## src/rtl/mole_game_ctrl_if.sv

```systemverilog
// Signal bundle between the mole game sequencer and its stimulus side.
// The master drives the pulses and tick, and the slave (the sequencer) returns the game status.
interface mole_game_ctrl_if;
    logic       tick_1s;
    logic       start;
    logic       hit;
    logic       miss;
    logic [2:0] state;
    logic [7:0] score;
    logic [2:0] lives;
    logic [1:0] level;
    logic [6:0] time_left;

    modport master (
        output tick_1s, start, hit, miss,
        input  state, score, lives, level, time_left
    );

    modport slave (
        input  tick_1s, start, hit, miss,
        output state, score, lives, level, time_left
    );
endinterface

```

## src/rtl/mole_game_ctrl.sv

```systemverilog
// Mole game sequencer: countdown, play, level-up and end states, with score, lives, level and time.
// Every status output comes straight from a register and updates on the edge that samples the pulse.
module mole_game_ctrl #(
    parameter int READY_SEC   = 3,
    parameter int PLAY_SEC    = 60,
    parameter int LIVES_INIT  = 3,
    parameter int LEVEL_STEP  = 5,
    parameter int CLEAR_SCORE = 20,
    parameter int MAX_LEVEL   = 3
) (
    input  logic               clk,
    input  logic               rst_n,
    mole_game_ctrl_if.slave    bus
);

    typedef enum logic [2:0] {
        ST_IDLE       = 3'd0,
        ST_READY      = 3'd1,
        ST_PLAY       = 3'd2,
        ST_GAME_OVER  = 3'd3,
        ST_LEVEL_UP   = 3'd4,
        ST_GAME_CLEAR = 3'd5
    } state_t;

    localparam logic [6:0] READY_TIME  = 7'(READY_SEC);
    localparam logic [6:0] PLAY_TIME   = 7'(PLAY_SEC);
    localparam logic [2:0] LIVES_START = 3'(LIVES_INIT);
    localparam logic [7:0] CLEAR_PTS   = 8'(CLEAR_SCORE);
    localparam logic [1:0] LEVEL_MAX   = 2'(MAX_LEVEL);

    // Kept as a plain vector so that an illegal code (6 or 7) can exist and be recovered from.
    logic [2:0] state_reg;
    logic [7:0] score_reg;
    logic [2:0] lives_reg;
    logic [1:0] level_reg;
    logic [6:0] time_reg;

    logic [7:0] score_next;
    logic [2:0] lives_next;
    logic [6:0] time_next;
    logic       level_step;

    // Saturating post-event values; PLAY decides its next state from these, not the old counts.
    always_comb begin
        score_next = score_reg;
        lives_next = lives_reg;
        time_next  = time_reg;
        level_step = 1'b0;
        if (bus.hit && score_reg != 8'hFF)
            score_next = score_reg + 8'd1;
        if (bus.miss && lives_reg != 3'd0)
            lives_next = lives_reg - 3'd1;
        if (bus.tick_1s && time_reg != 7'd0)
            time_next = time_reg - 7'd1;
        if (bus.hit && score_reg != 8'hFF && level_reg < LEVEL_MAX
            && ((32'(score_next) % LEVEL_STEP) == 0))
            level_step = 1'b1;
    end

    always_ff @(posedge clk or negedge rst_n) begin
        if (!rst_n) begin
            state_reg <= ST_IDLE;
            score_reg <= 8'd0;
            lives_reg <= LIVES_START;
            level_reg <= 2'd0;
            time_reg  <= 7'd0;
        end else begin
            case (state_reg)
                ST_IDLE, ST_GAME_OVER, ST_GAME_CLEAR: begin
                    if (bus.start) begin
                        state_reg <= ST_READY;
                        time_reg  <= READY_TIME;
                        score_reg <= 8'd0;
                        lives_reg <= LIVES_START;
                        level_reg <= 2'd0;
                    end
                end
                ST_READY: begin
                    if (bus.tick_1s) begin
                        if (time_reg == 7'd1) begin
                            state_reg <= ST_PLAY;
                            time_reg  <= PLAY_TIME;
                        end else begin
                            time_reg  <= time_next;
                        end
                    end
                end
                ST_PLAY: begin
                    score_reg <= score_next;
                    lives_reg <= lives_next;
                    time_reg  <= time_next;
                    if (score_next >= CLEAR_PTS)
                        state_reg <= ST_GAME_CLEAR;
                    else if (lives_next == 3'd0 || time_next == 7'd0)
                        state_reg <= ST_GAME_OVER;
                    else if (level_step) begin
                        state_reg <= ST_LEVEL_UP;
                        level_reg <= level_reg + 2'd1;
                    end
                end
                ST_LEVEL_UP: begin
                    if (bus.tick_1s) begin
                        time_reg  <= time_next;
                        state_reg <= (time_next == 7'd0) ? ST_GAME_OVER : ST_PLAY;
                    end
                end
                default: state_reg <= ST_IDLE;
            endcase
        end
    end

    assign bus.state     = state_reg;
    assign bus.score     = score_reg;
    assign bus.lives     = lives_reg;
    assign bus.level     = level_reg;
    assign bus.time_left = time_reg;

endmodule
```

## src/flat_wrapper.sv

```systemverilog
// flat-port wrapper written by rule: the top's interface ports become plain ports
module mole_game_ctrl_flat 
#(
    parameter int READY_SEC   = 3,
    parameter int PLAY_SEC    = 60,
    parameter int LIVES_INIT  = 3,
    parameter int LEVEL_STEP  = 5,
    parameter int CLEAR_SCORE = 20,
    parameter int MAX_LEVEL   = 3
)
  (clk, rst_n, bus_tick_1s, bus_start, bus_hit, bus_miss, bus_state, bus_score, bus_lives, bus_level, bus_time_left);
  mole_game_ctrl_if bus_i ();
  input  logic clk;
  input  logic rst_n;
  input wire logic [$bits(bus_i.tick_1s)-1:0] bus_tick_1s;
  input wire logic [$bits(bus_i.start)-1:0] bus_start;
  input wire logic [$bits(bus_i.hit)-1:0] bus_hit;
  input wire logic [$bits(bus_i.miss)-1:0] bus_miss;
  output wire logic [$bits(bus_i.state)-1:0] bus_state;
  output wire logic [$bits(bus_i.score)-1:0] bus_score;
  output wire logic [$bits(bus_i.lives)-1:0] bus_lives;
  output wire logic [$bits(bus_i.level)-1:0] bus_level;
  output wire logic [$bits(bus_i.time_left)-1:0] bus_time_left;
  assign bus_i.tick_1s = bus_tick_1s;
  assign bus_i.start = bus_start;
  assign bus_i.hit = bus_hit;
  assign bus_i.miss = bus_miss;
  assign bus_state = bus_i.state;
  assign bus_score = bus_i.score;
  assign bus_lives = bus_i.lives;
  assign bus_level = bus_i.level;
  assign bus_time_left = bus_i.time_left;
  mole_game_ctrl #(.READY_SEC(READY_SEC), .PLAY_SEC(PLAY_SEC), .LIVES_INIT(LIVES_INIT), .LEVEL_STEP(LEVEL_STEP), .CLEAR_SCORE(CLEAR_SCORE), .MAX_LEVEL(MAX_LEVEL)) u_core (.clk(clk), .rst_n(rst_n), .bus(bus_i));
endmodule
```

## config.mk

```make
export PLATFORM = ihp-sg13g2
export DESIGN_NAME = mole_game_ctrl_flat
export DESIGN_NICKNAME = d
export VERILOG_FILES = /design/src/rtl/mole_game_ctrl_if.sv /design/src/rtl/mole_game_ctrl.sv /design/src/flat_wrapper.sv
export SDC_FILE = /design/constraint.sdc
export NUM_CORES = 1
export LEC_CHECK = 0
export ABC_AREA = 1
export BUFFER_PORTS_ARGS = -buffer_cell sg13g2_buf_4
export CAP_MARGIN = 40
export CORE_UTILIZATION = 55
export CTS_CLUSTER_SIZE = 7
export DETAILED_ROUTE_END_ITERATION = 7
export PLACE_DENSITY = 0.78
export SETUP_SLACK_MARGIN = 0.15
export SLEW_MARGIN = 5
export SYNTH_ARGS = -nofsm -noshare
export SYNTH_HDL_FRONTEND = slang
export SYNTH_SLANG_ARGS = --single-unit
```

## constraint.sdc

```tcl
create_clock -name clk -period 3.02 [get_ports clk]
set_clock_uncertainty 0.15 [all_clocks]
set_input_delay 0.302 -clock clk [delete_from_list [all_inputs] [get_ports clk]]
set_output_delay 0.302 -clock clk [all_outputs]
set_load 0.01 [all_outputs]
```

# Word level (Yosys, flattened, before mapping)
# Cells that the tools add are included.
# W data, S select, Z words.
[classes]
reduce_logical = 19
magnitude_cmp = 2
div = 1
n_eq_ne = 15
muxes = 27
addsub = 4
[ops]
columns = ["operator", "count"]
rows = [
  ["$mux W7", 5],
  ["$logic_not A32 Y1", 1],
  ["$mod A8 B3 Y32 const B", 1],
  ["$pmux W7 S4", 1],
  ["$mux W3", 9],
  ["$mux W8", 2],
  ["$pmux W8 S2", 1],
  ["$pmux W3 S4", 1],
  ["$ne A2 B2 Y1 const B", 5],
  ["$reduce_and A5 Y1", 2],
  ["$add A8 B1 Y8 const B", 1],
  ["$ge A8 B5 Y1 const B", 1],
  ["$mux W2", 4],
  ["$ne A8 B8 Y1 const B", 1],
  ["$eq A7 B1 Y1 const B", 1],
  ["$logic_not A7 Y1", 1],
  ["$reduce_bool A7 Y1", 1],
  ["$sub A7 B1 Y7 const B", 1],
  ["$eq A3 B2 Y1 const B", 2],
  ["$eq A3 B3 Y1 const B", 2],
  ["$logic_not A3 Y1", 2],
  ["$pmux W3 S2", 1],
  ["$logic_and A1 B1 Y1", 5],
  ["$ne A2 B1 Y1 const B", 2],
  ["other kinds (14)", 15],
]
[totals]
wordCells = 73
reg_bits = 23
input_bits = 6
out_inout_bits = 23

# Longest topological paths before layout
# Gate-level depths: netlist (run 1).
[logic_depth]
word_depth = 11
mapped_depth = 29
ltp_nobuf = 29

# Worst setup path after synthesis (run 1)
# Ideal clock, no wire load.
[synth_path]
path_kind = "flip-flop to flip-flop"
start = "register u_core.score_reg[2], in the netlist u_core.bus.score[2]"
end = "register u_core.state_reg[0], in the netlist u_core.bus.state[0]"
arrival_ns = 1.919
setup_ns = 0.119
slack_ns = 0.833
path_buffers = 0
synth_period_minus_slack_ns = 2.187
required_time_ns = 2.751
stages_incl_launch_ff = 25
cell_sequence = "dfrbpq_1 nand2_2 nor3_2 nand4_1 a21oi_1 nor2_2 o21ai_1 nand2_2 nand2_2 nand2_2 nand3_1 nand2_2 nand2_2 nand2_2 nand2_1 nand2_1 nand2_2 nand2_2 nor2b_2 nor2_1 nand2_2 nand3_1 nand2_2 nand2_1 nand2_1"
[synth_via]
elab_chain_len = 9
word_cells_on_any_way = 14
cone_classes = "1 x add/sub; 1 x div; 1 x order compare; 2 x eq/ne; 4 x mux; 5 x reduce/logical"
[synth_lines]
columns = ["element", "line", "text"]
rows = [
  ["from (decl)", "mole_game_ctrl.sv:33", "logic [7:0] score_reg;"],
  ["from (signal assigned)", "mole_game_ctrl.sv:89", "score_reg <= score_next;"],
  ["parallel branches: the longest is 9 deep, another holds $mod A8 B3 Y32", "n/a", ""],
  ["to (signal assigned)", "mole_game_ctrl.sv:104", "state_reg <= (time_next == 7'd0) ? ST_GAME_OVER : ST_PLAY;"],
  ["to (decl)", "mole_game_ctrl.sv:32", "logic [2:0] state_reg;"],
]
# Several ways; the timed one is not identified.
# A chain may end at the register's enable or synchronous reset.

# Final worst setup path (run 1)
[layout_path]
start = "register u_core.score_reg[2], in the netlist u_core.bus.score[2]"
end = "register u_core.state_reg[1], in the netlist u_core.bus.state[1]"
# The elaborated chain is that of the path after synthesis.

==> summary.md, run 1 <==
| Metric | Value |
|---|---|
| Via Count | 1612 |
| Iteration-0 DRC count of the detailed router | 93 |
| CTS sink cnt | 23 |
| Clock Root Buffer | buf_4 |
| WL Metal4 | 145 um |
| Clock-pin slew on the worst setup and hold paths | 0.05 ns |
| Final Max Tran Viols | 0 |
| Power Density | 315 mW/mm^2 |
| Final Setup Violations | 0 |
| Post-layout instance area | 0.00354 mm^2 |
| Vias in the first global route | 1576 |
| Final Wtd Congestion | 0.476 |
| Tap cell count | 0 |
| Post-DP HPWL | 4.51 mm |
| Grt total ovfl | 0 |
| Post-synth top cells | 52 x nand2_1, 34 x inv_1, 31 x o21ai_1 |
| Initial antenna violation count | 0 |
| CP required | 2.95 ns |
| Final cell count without fillers | 283 |
| Setup TNS | 0 ns |
| CP Max Fanout | 5 |
| Metal2 wire length | 2.92 mm |
| Sequential fraction of the synthesis area | 0.374 |
| Worst rel slew slack | 0.853 |
| Area after DPL | 0.00346 mm^2 |
| Wirelength, routed | 5.46 mm |
| Status | finished, final reports clean |
| Die Wd | 109 um |
| Avg WL per Cell | 19.3 um |
| Area contributors post-synth | dfrbpq_1 37%, nand2_1 13%, o21ai_1 9.3%, inv_1 6.1%, nand2_2 5.8% |
| Finished Core Util | 0.670 |
| Detailed-router iteration count before antenna repair | 4 |
| Cts bufs inserted | 5 |
| Max Cap Viol | 0 |
| Worst-Margin Slew | 0.369 ns |
| Hold-fix buffers, CTS | 0 |
| Setup CP Type | reg2reg |
| Core Area | 0.00527 mm^2 |
| Most numerous cell in the Yosys netlist | nand2_1 |
| Initial core utilization | 0.572 |
| Synth top area share | 0.374 |
| Ys flop type | dfrbpq_1 |
| Hold crit path type | in2async |
| First-pass GRT wire length | 9.22 mm |
| Deepest clock path buffer count | 2 |
| Setup crit end kind | flop |
| CTS resizes | 0 |
| Pin count of the biggest net entering global routing | 9 |
| Yosys reg bits | 23 |
| Post-Syn Area | 0.00302 mm^2 |
| Fin. Hold Viols | 0 |
| Metal3 WL post-DR | 2.39 mm |
| Synth Instances | 244 |
| Die H | 109 um |
| Simple-Gate Fraction of Synth Area | 0.380 |
| Total power | 1.11 mW |
| Post-synthesis mux area share | 0 |
| Post-synthesis compound-gate area fraction | 0.134 |
| Avg Inst Size Synth | 12.4 um^2 |
| # H-tree levels | 2 |
| Remaining DRCs | 0 |
| Max FFs per register | 8 |
| Remaining antenna violation count | 0 |
| Ant. Diodes | 0 |
| Post-synthesis cell type count | 23 |
| Final period util | 0.814 |
| Share of cells above drive strength 1 | 0.198 |
| Maximum vdd drop | 3.97 mV |
| Hold_ws | 0.124 ns |
| Fin crit period | 2.46 ns |
| YS warnings | 1 |
| Xor/xnor share of the synthesized area | 0.0481 |
| Largest family of logic cells by synthesized area | simple AND/OR/NAND/NOR gates |
| Fill count | 297 |
| Die Footprint | 0.0119 mm^2 |
| Biggest area consumer among synthesized cells | dfrbpq_1 |
| FMAX | 407 MHz |
| Postcts setup bufs | 0 |
| Pins over their fanout limit | 0 |
| Leak | 124 nW |
| DP Worst Slack | 0.602 ns |
| Later-pin clock latency in the skew report | 0.20 ns |
| GRT Util Overall | 0.0678 |
| Syn Nets | 250 |
| DR vias/cell | 5.70 |
| Top Ports | 29 |
| Rows | 19 |
| Inst Count DP | 277 |
| Setup WS post-layout | 0.561 ns |
| Reg2reg path depth | 26 |
| Syn-to-layout area delta | 17.3% |
| Nets | 290 |
| RSZ-0062 raised after global routing | no |
| CP Data Arrival Time | 2.39 ns |
| Worst Setup Start Kind | flop |
| Port buffer count | 28 |
| TritonCTS clock tree | done |
-- kinds of logic (layout without fill, tap and decap cells) --
group,Yosys count,in the layout
AO/OA/AOI/OAI,43,43
flip-flops,23,23
buffers and inverters,35,74
XOR/XNOR,10,10
AND/OR/NAND/NOR,133,133
-- where the power goes --
part,internal [mW],total [mW],switching (mW)
registers,0.504,0.549,0.0456
clock network,0.0621,0.132,0.0701
logic,0.181,0.431,0.250
-- path summary, 6_finish.rpt --
kind / from / endpoint / slack (ns)
worst min-delay path: rst_n / u_core.bus.time_left[0]$_DFFE_PN0P_ / 0.12
worst min register to register: u_core.bus.score[4]$_DFFE_PN0P_ / u_core.bus.score[4]$_DFFE_PN0P_ / 0.17
max in group asynchronous: rst_n / u_core.bus.score[4]$_DFFE_PN0P_ / 2.06
worst max register to register: u_core.bus.score[2]$_DFFE_PN0P_ / u_core.bus.state[1]$_DFFE_PN0P_ / 0.56
min in group clk: u_core.bus.score[4]$_DFFE_PN0P_ / u_core.bus.score[4]$_DFFE_PN0P_ / 0.17
worst max-delay path: u_core.bus.score[2]$_DFFE_PN0P_ / u_core.bus.state[1]$_DFFE_PN0P_ / 0.56
-- cell type report --
cell class / count / area, um^2 / area share
Clock buffer: 5 / 72.6 / 0.0205
Timing Repair Buffer: 34 / 450 / 0.127
Multi-Input combinational cell: 186 / 1700 / 0.480
Sequential cell: 23 / 1130 / 0.319
Inverter: 34 / 185 / 0.0523
Clock inverter: 1 / 5.44 / 0.00154
-- critical path: stages, from the launching register on --
cell	delay [ns]
dfrbpq_1	0.24
nand2_2	0.11
nor3_2	0.12
nand4_1	0.28
nand2_1	0.16
nand2b_2	0.08
nor2_2	0.08
inv_1	0.04
nand3_1	0.05
nand2_2	0.06
nand2_2	0.04
nand2_2	0.07
nand3_1	0.06
nand2_2	0.06
nand2_2	0.04
nand2_2	0.06
nand2_1	0.04
nand2_1	0.06
nand2_2	0.04
nand2_2	0.05
nor2b_2	0.05
nor2_1	0.05
nand2_2	0.04
nand3_1	0.15
nand2_2	0.07
nand2_1	0.06
nand2_1	0.03
-- layout by cell type, fill, tap and decap left out, types with 7 or more instances in the layout --
| master | synthesis | routed |
|---|---|---|
| xnor2_1 | 8 | 8 |
| inv_1 | 34 | 35 |
| a21oi_1 | 7 | 7 |
| nand2_2 | 16 | 16 |
| nor2_1 | 18 | 18 |
| dfrbpq_1 | 23 | 23 |
| nand2b_1 | 7 | 7 |
| nand3_1 | 16 | 16 |
| o21ai_1 | 31 | 31 |
| buf_4 | 0 | 33 |
| nand2_1 | 52 | 52 |
-- routing by layer --
metal	track usage	share of wire	vias to the layer above
Metal1	-	-	882
Metal2	0.181	0.54	695
Metal3	0.101	0.44	35
Metal4	0	0.027	0
Metal5	0	0	-
Note: power is estimated with default switching activity, not from simulation.
==> inputs of run 2 (changes only) <==
- CORE_UTILIZATION: 55 -> 52
- clock period: 3.02 -> 2.2 ns (I/O delays scaled with it)
==> summary.md, run 2 (synthesis results as in run 1) <==
| Metric | Value |
|---|---|
| Status | finished, violations left |
| Failing checks | setup timing |
| Final Setup Violations | 5 |
| Crit-path max cell delay | 0.19 ns |
| Detailed-router iteration count before antenna repair | 4 |
| CP Max Fanout | 4 |
| Vias in the first global route | 1852 |
| CTS sink cnt | 23 |
| Port buffer count | 28 |
| Family with the most delay on the worst path | simple AND/OR/NAND/NOR gates |
| Rows | 19 |
| Pin count of the biggest net entering global routing | 9 |
| Max FFs per register | 8 |
| Syn-to-layout area delta | 37.7% |
| Share of cells above drive strength 1 | 0.242 |
| Slowest cell on crit path | dfrbpq_2 |
| Final period util | 1.17 |
| DP Worst Slack | -0.143 ns |
| Setup crit end kind | flop |
| Metal2 wire length | 3.58 mm |
| Setup TNS | -1.80 ns |
| Setup CP Type | reg2reg |
| Die Footprint | 0.0124 mm^2 |
| Top Ports | 29 |
| GRT Util Overall | 0.0771 |
| CP required | 2.13 ns |
| Cts bufs inserted | 5 |
| Final Wtd Congestion | 0.468 |
| WL Metal4 | 467 um |
| Pins over their fanout limit | 0 |
| Buffers & Inverters on Critical Path | 3 |
| Ant. Diodes | 0 |
| Most common cell after layout, fill and taps aside | buf_1 |
| Most common cell on crit path | nand2_2 |
| FMAX | 387 MHz |
| Max Cap Viol | 0 |
| R2r setup slk | -0.38 ns |
| Leak | 107 nW |
| Tap cell count | 0 |
| Initial antenna violation count | 0 |
| Clock-pin slew on the worst setup and hold paths | 0.05 ns |
| First-pass GRT wire length | 11.0 mm |
| Final Max Tran Viols | 0 |
| Hold_ws | 0.0552 ns |
| Fin. Hold Viols | 0 |
| Via Count | 2014 |
| DR vias/cell | 5.67 |
| Fin crit period | 2.58 ns |
| Avg WL per Cell | 19.7 um |
| # H-tree levels | 2 |
| Grt total ovfl | 0 |
| TritonCTS clock tree | done |
| Clock Root Buffer | buf_4 |
| Remaining DRCs | 0 |
| Worst-Margin Slew | 0.326 ns |
| Most frequent cells in the layout | 71 x buf_1, 43 x nand2_1, 34 x inv_1, 34 x buf_4, 31 x o21ai_1 |
| Hold crit path type | in2async |
| RSZ-0062 raised after global routing | yes |
| Deepest clock path buffer count | 2 |
| Core Area | 0.00545 mm^2 |
| Remaining antenna violation count | 0 |
| Metal3 WL post-DR | 2.96 mm |
| Die Wd | 111 um |
| Power Density | 383 mW/mm^2 |
| Later-pin clock latency in the skew report | 0.19 ns |
| Initial core utilization | 0.554 |
| Worst Setup Start Kind | flop |
| Setup WS post-layout | -0.384 ns |
| Die H | 111 um |
| Worst rel slew slack | 0.870 |
| Maximum vdd drop | 6.40 mV |
| Highest metal used | Metal4 |
| CP Data Arrival Time | 2.51 ns |
| Nets | 360 |
| Wirelength, routed | 7.01 mm |
| Iteration-0 DRC count of the detailed router | 159 |
| Post-DP HPWL | 4.82 mm |
| Total power | 1.59 mW |
-- run 2: path summary, 6_finish.rpt --
kind / start / to / cells past startpoint
max: u_core.bus.score[0]$_DFFE_PN0P_ / u_core.bus.state[1]$_DFFE_PN0P_ / 25
min: rst_n / u_core.bus.state[2]$_DFFE_PN0P_ / 1
max reg2reg: u_core.bus.score[0]$_DFFE_PN0P_ / u_core.bus.state[1]$_DFFE_PN0P_ / 25
min reg2reg: u_core.bus.score[4]$_DFFE_PN0P_ / u_core.bus.score[4]$_DFFE_PN0P_ / 2
max in group asynchronous: rst_n / u_core.bus.level[1]$_DFFE_PN0P_ / 3
min in group clk: u_core.bus.score[4]$_DFFE_PN0P_ / u_core.bus.score[4]$_DFFE_PN0P_ / 2
-- run 2: final cells by class --
class                           instances  area (um^2)
Multi-Input combinational cell        186         1760
Fill cell                             249         1290
Sequential cell                        23         1140
Timing Repair Buffer                  104          976
Inverter                               34          187
Clock buffer                            7         87.1
Clock inverter                          1         5.44
-- run 2: metrics by stage --
stage	util	cells	area (um^2)
2_1_floorplan	-	244	3030
3_3_place_gp	0.678	307	3690
3_5_place_dp	0.678	307	3690
4_1_cts	0.734	341	4000
5_1_grt	0.762	355	4150
6_report	0.762	355	4150
-- run 2: timing repair --
item | CTS | global route
pin swaps | 16 | 18
resized for setup | 5 | 17
setup buffers | 26 | 14
endpoints found under the hold margin | 0 | 0
setup endpoints to repair | 5 | 6
hold buffers | 0 | 0
-- run 2: per-layer routing --
layer | up-vias | global-route usage
Metal1 | 1024 | -
Metal4 | 0 | 0
Metal2 | 901 | 0.203
Metal5 | - | 0
Metal3 | 89 | 0.116
-- run 2: where the power goes --
group	total (mW)	switching, mW	internal, mW
Sequential	0.746	0.0522	0.694
Clock	0.187	0.0912	0.0953
Combinational	0.658	0.387	0.271
==> inputs of run 3 (changes only) <==
- CORE_ASPECT_RATIO: default -> 1.1
- CORE_UTILIZATION: 52 -> 55
- clock period: 2.2 -> 2.9 ns (I/O delays scaled with it)
==> summary.md, run 3 (synthesis results as in run 1) <==
| Metric | Value |
|---|---|
| Vias in the first global route | 1577 |
| CP required | 2.82 ns |
| Final Wtd Congestion | 0.473 |
| # H-tree levels | 2 |
| Avg WL per Cell | 19.0 um |
| Slowest cell on crit path | dfrbpq_1 |
| Remaining antenna violation count | 0 |
| CP Data Arrival Time | 2.38 ns |
| Most common cell after layout, fill and taps aside | nand2_1 |
| Switching pwr | 0.381 mW |
| DR vias/cell | 5.72 |
| Die Footprint | 0.0119 mm^2 |
| Most frequent cells in the layout | 51 x nand2_1, 35 x inv_1, 34 x buf_4, 31 x o21ai_1, 22 x dfrbpq_1 |
| Die Wd | 106 um |
| Via Count | 1630 |
| GRT Util Overall | 0.0662 |
| Sequential power share | 0.493 |
| Final cell count without fillers | 285 |
| Core Area | 0.00530 mm^2 |
| Final Setup Violations | 0 |
| CP Max Fanout | 4 |
| Initial core utilization | 0.569 |
| TritonCTS clock tree | done |
| Finished Core Util | 0.674 |
| Rows | 20 |
| Power Density | 325 mW/mm^2 |
| Worst rel slew slack | 0.874 |
| Comb pwr share | 0.392 |
| CTS sink cnt | 23 |
| Seq. cell area | 0.00113 mm^2 |
| DP Worst Slack | 0.443 ns |
| Tap cell count | 0 |
| Pins over their fanout limit | 0 |
| Area of the multi-input gates | 0.00171 mm^2 |
| Detailed-router iteration count before antenna repair | 4 |
| Wirelength, routed | 5.42 mm |
| Remaining DRCs | 0 |
| Sw Ratio | 0.328 |
| Initial antenna violation count | 0 |
| Setup CP Type | reg2reg |
| Hold_ws | 0.135 ns |
| Maximum vdd drop | 3.80 mV |
| Max Cap Viol | 0 |
| First-pass GRT wire length | 8.74 mm |
| Syn-to-layout area delta | 18.4% |
| Cell-internal power | 0.779 mW |
| RSZ-0062 raised after global routing | no |
| Clock power frac | 0.115 |
| Later-pin clock latency in the skew report | 0.19 ns |
| Grt total ovfl | 0 |
| Area after DPL | 0.00346 mm^2 |
| Fin. Hold Viols | 0 |
| Worst Setup Start Kind | flop |
| Setup TNS | 0 ns |
| Crit-path max cell delay | 0.23 ns |
| Final period util | 0.846 |
| Clock Root Buffer | buf_4 |
| Pin count of the biggest net entering global routing | 9 |
| Top Ports | 29 |
| Family with the most delay on the worst path | simple AND/OR/NAND/NOR gates |
| Deepest clock path buffer count | 2 |
| Setup crit end kind | flop |
| Leak | 123 nW |
| Hold crit path type | in2async |
| Fill count | 303 |
| Die H | 113 um |
| Status | finished, final reports clean |
| Clock-pin slew on the worst setup and hold paths | 0.05 ns |
| Fin crit period | 2.45 ns |
| Share of cells above drive strength 1 | 0.211 |
| Post-layout instance area | 0.00357 mm^2 |
| Iteration-0 DRC count of the detailed router | 114 |
| Port buffer count | 28 |
| Post-DP HPWL | 4.37 mm |
| Ant. Diodes | 0 |
| Total power | 1.16 mW |
| Worst-Margin Slew | 0.315 ns |
| Final Max Tran Viols | 0 |
| Max FFs per register | 8 |
| Setup WS post-layout | 0.447 ns |
| FMAX | 408 MHz |
| Buffers & Inverters on Critical Path | 2 |
| Most common cell on crit path | nand2_2 |
| Nets | 292 |
| Inst Count DP | 277 |
| Cts bufs inserted | 5 |
==> run 3: cell count changes in the layout (fill, tap and decap cells not counted), sizes merged <==
| cell | change |
|---|---|
| buf | -70 |
==> run 3: per-layer routing <==
metal / up-vias / GRT usage / wire [um]
Metal3: 33 / 0.102 / 2250
Metal2: 715 / 0.170 / 2990
Metal1: 882 / - / -
Metal4: 0 / 0.00165 / 179
Metal5: - / 0 / 0
==> run 3: final cells by class <==
cell class | count | area share
multi-input combinational | 186 | 0.478
sequential | 23 | 0.316
clock inverter | 1 | 0.00153
timing repair buffer | 36 | 0.132
clock buffer | 5 | 0.0203
inverter | 34 | 0.0519
==> run 3: path summary, 6_finish.rpt <==
| check | from | to | slack (ns) | depth (start not counted) |
|---|---|---|---|---|
| setup / recovery | u_core.bus.score[0]$_DFFE_PN0P_ | u_core.bus.state[1]$_DFFE_PN0P_ | 0.45 | 26 |
| hold / removal | rst_n | u_core.bus.time_left[2]$_DFFE_PN0P_ | 0.13 | 1 |
| setup reg to reg | u_core.bus.score[0]$_DFFE_PN0P_ | u_core.bus.state[1]$_DFFE_PN0P_ | 0.45 | 26 |
| hold reg to reg | u_core.bus.score[1]$_DFFE_PN0P_ | u_core.bus.score[1]$_DFFE_PN0P_ | 0.18 | 2 |
| max in group asynchronous | rst_n | u_core.bus.lives[2]$_DFFE_PN0P_ | 1.99 | 3 |
| min in group clk | u_core.bus.score[1]$_DFFE_PN0P_ | u_core.bus.score[1]$_DFFE_PN0P_ | 0.18 | 2 |
==> run 3: what timing repair did <==
action	CTS	global route
resized for setup	0	3
setup buffers	0	2
endpoints found under the setup margin	0	4
endpoints found under the hold margin	0	0
hold buffers	0	0
==> run 3: power groups by stage <==
stage | combinational, mW | sequential (mW) | clock (mW)
CTS | 0.458 | 0.571 | 0.140
floorplan | 0.280 | 0.578 | 0
global route | 0.515 | 0.577 | 0.151
finish | 0.455 | 0.571 | 0.134
detailed placement | 0.456 | 0.577 | 0
global placement | 0.450 | 0.574 | 0
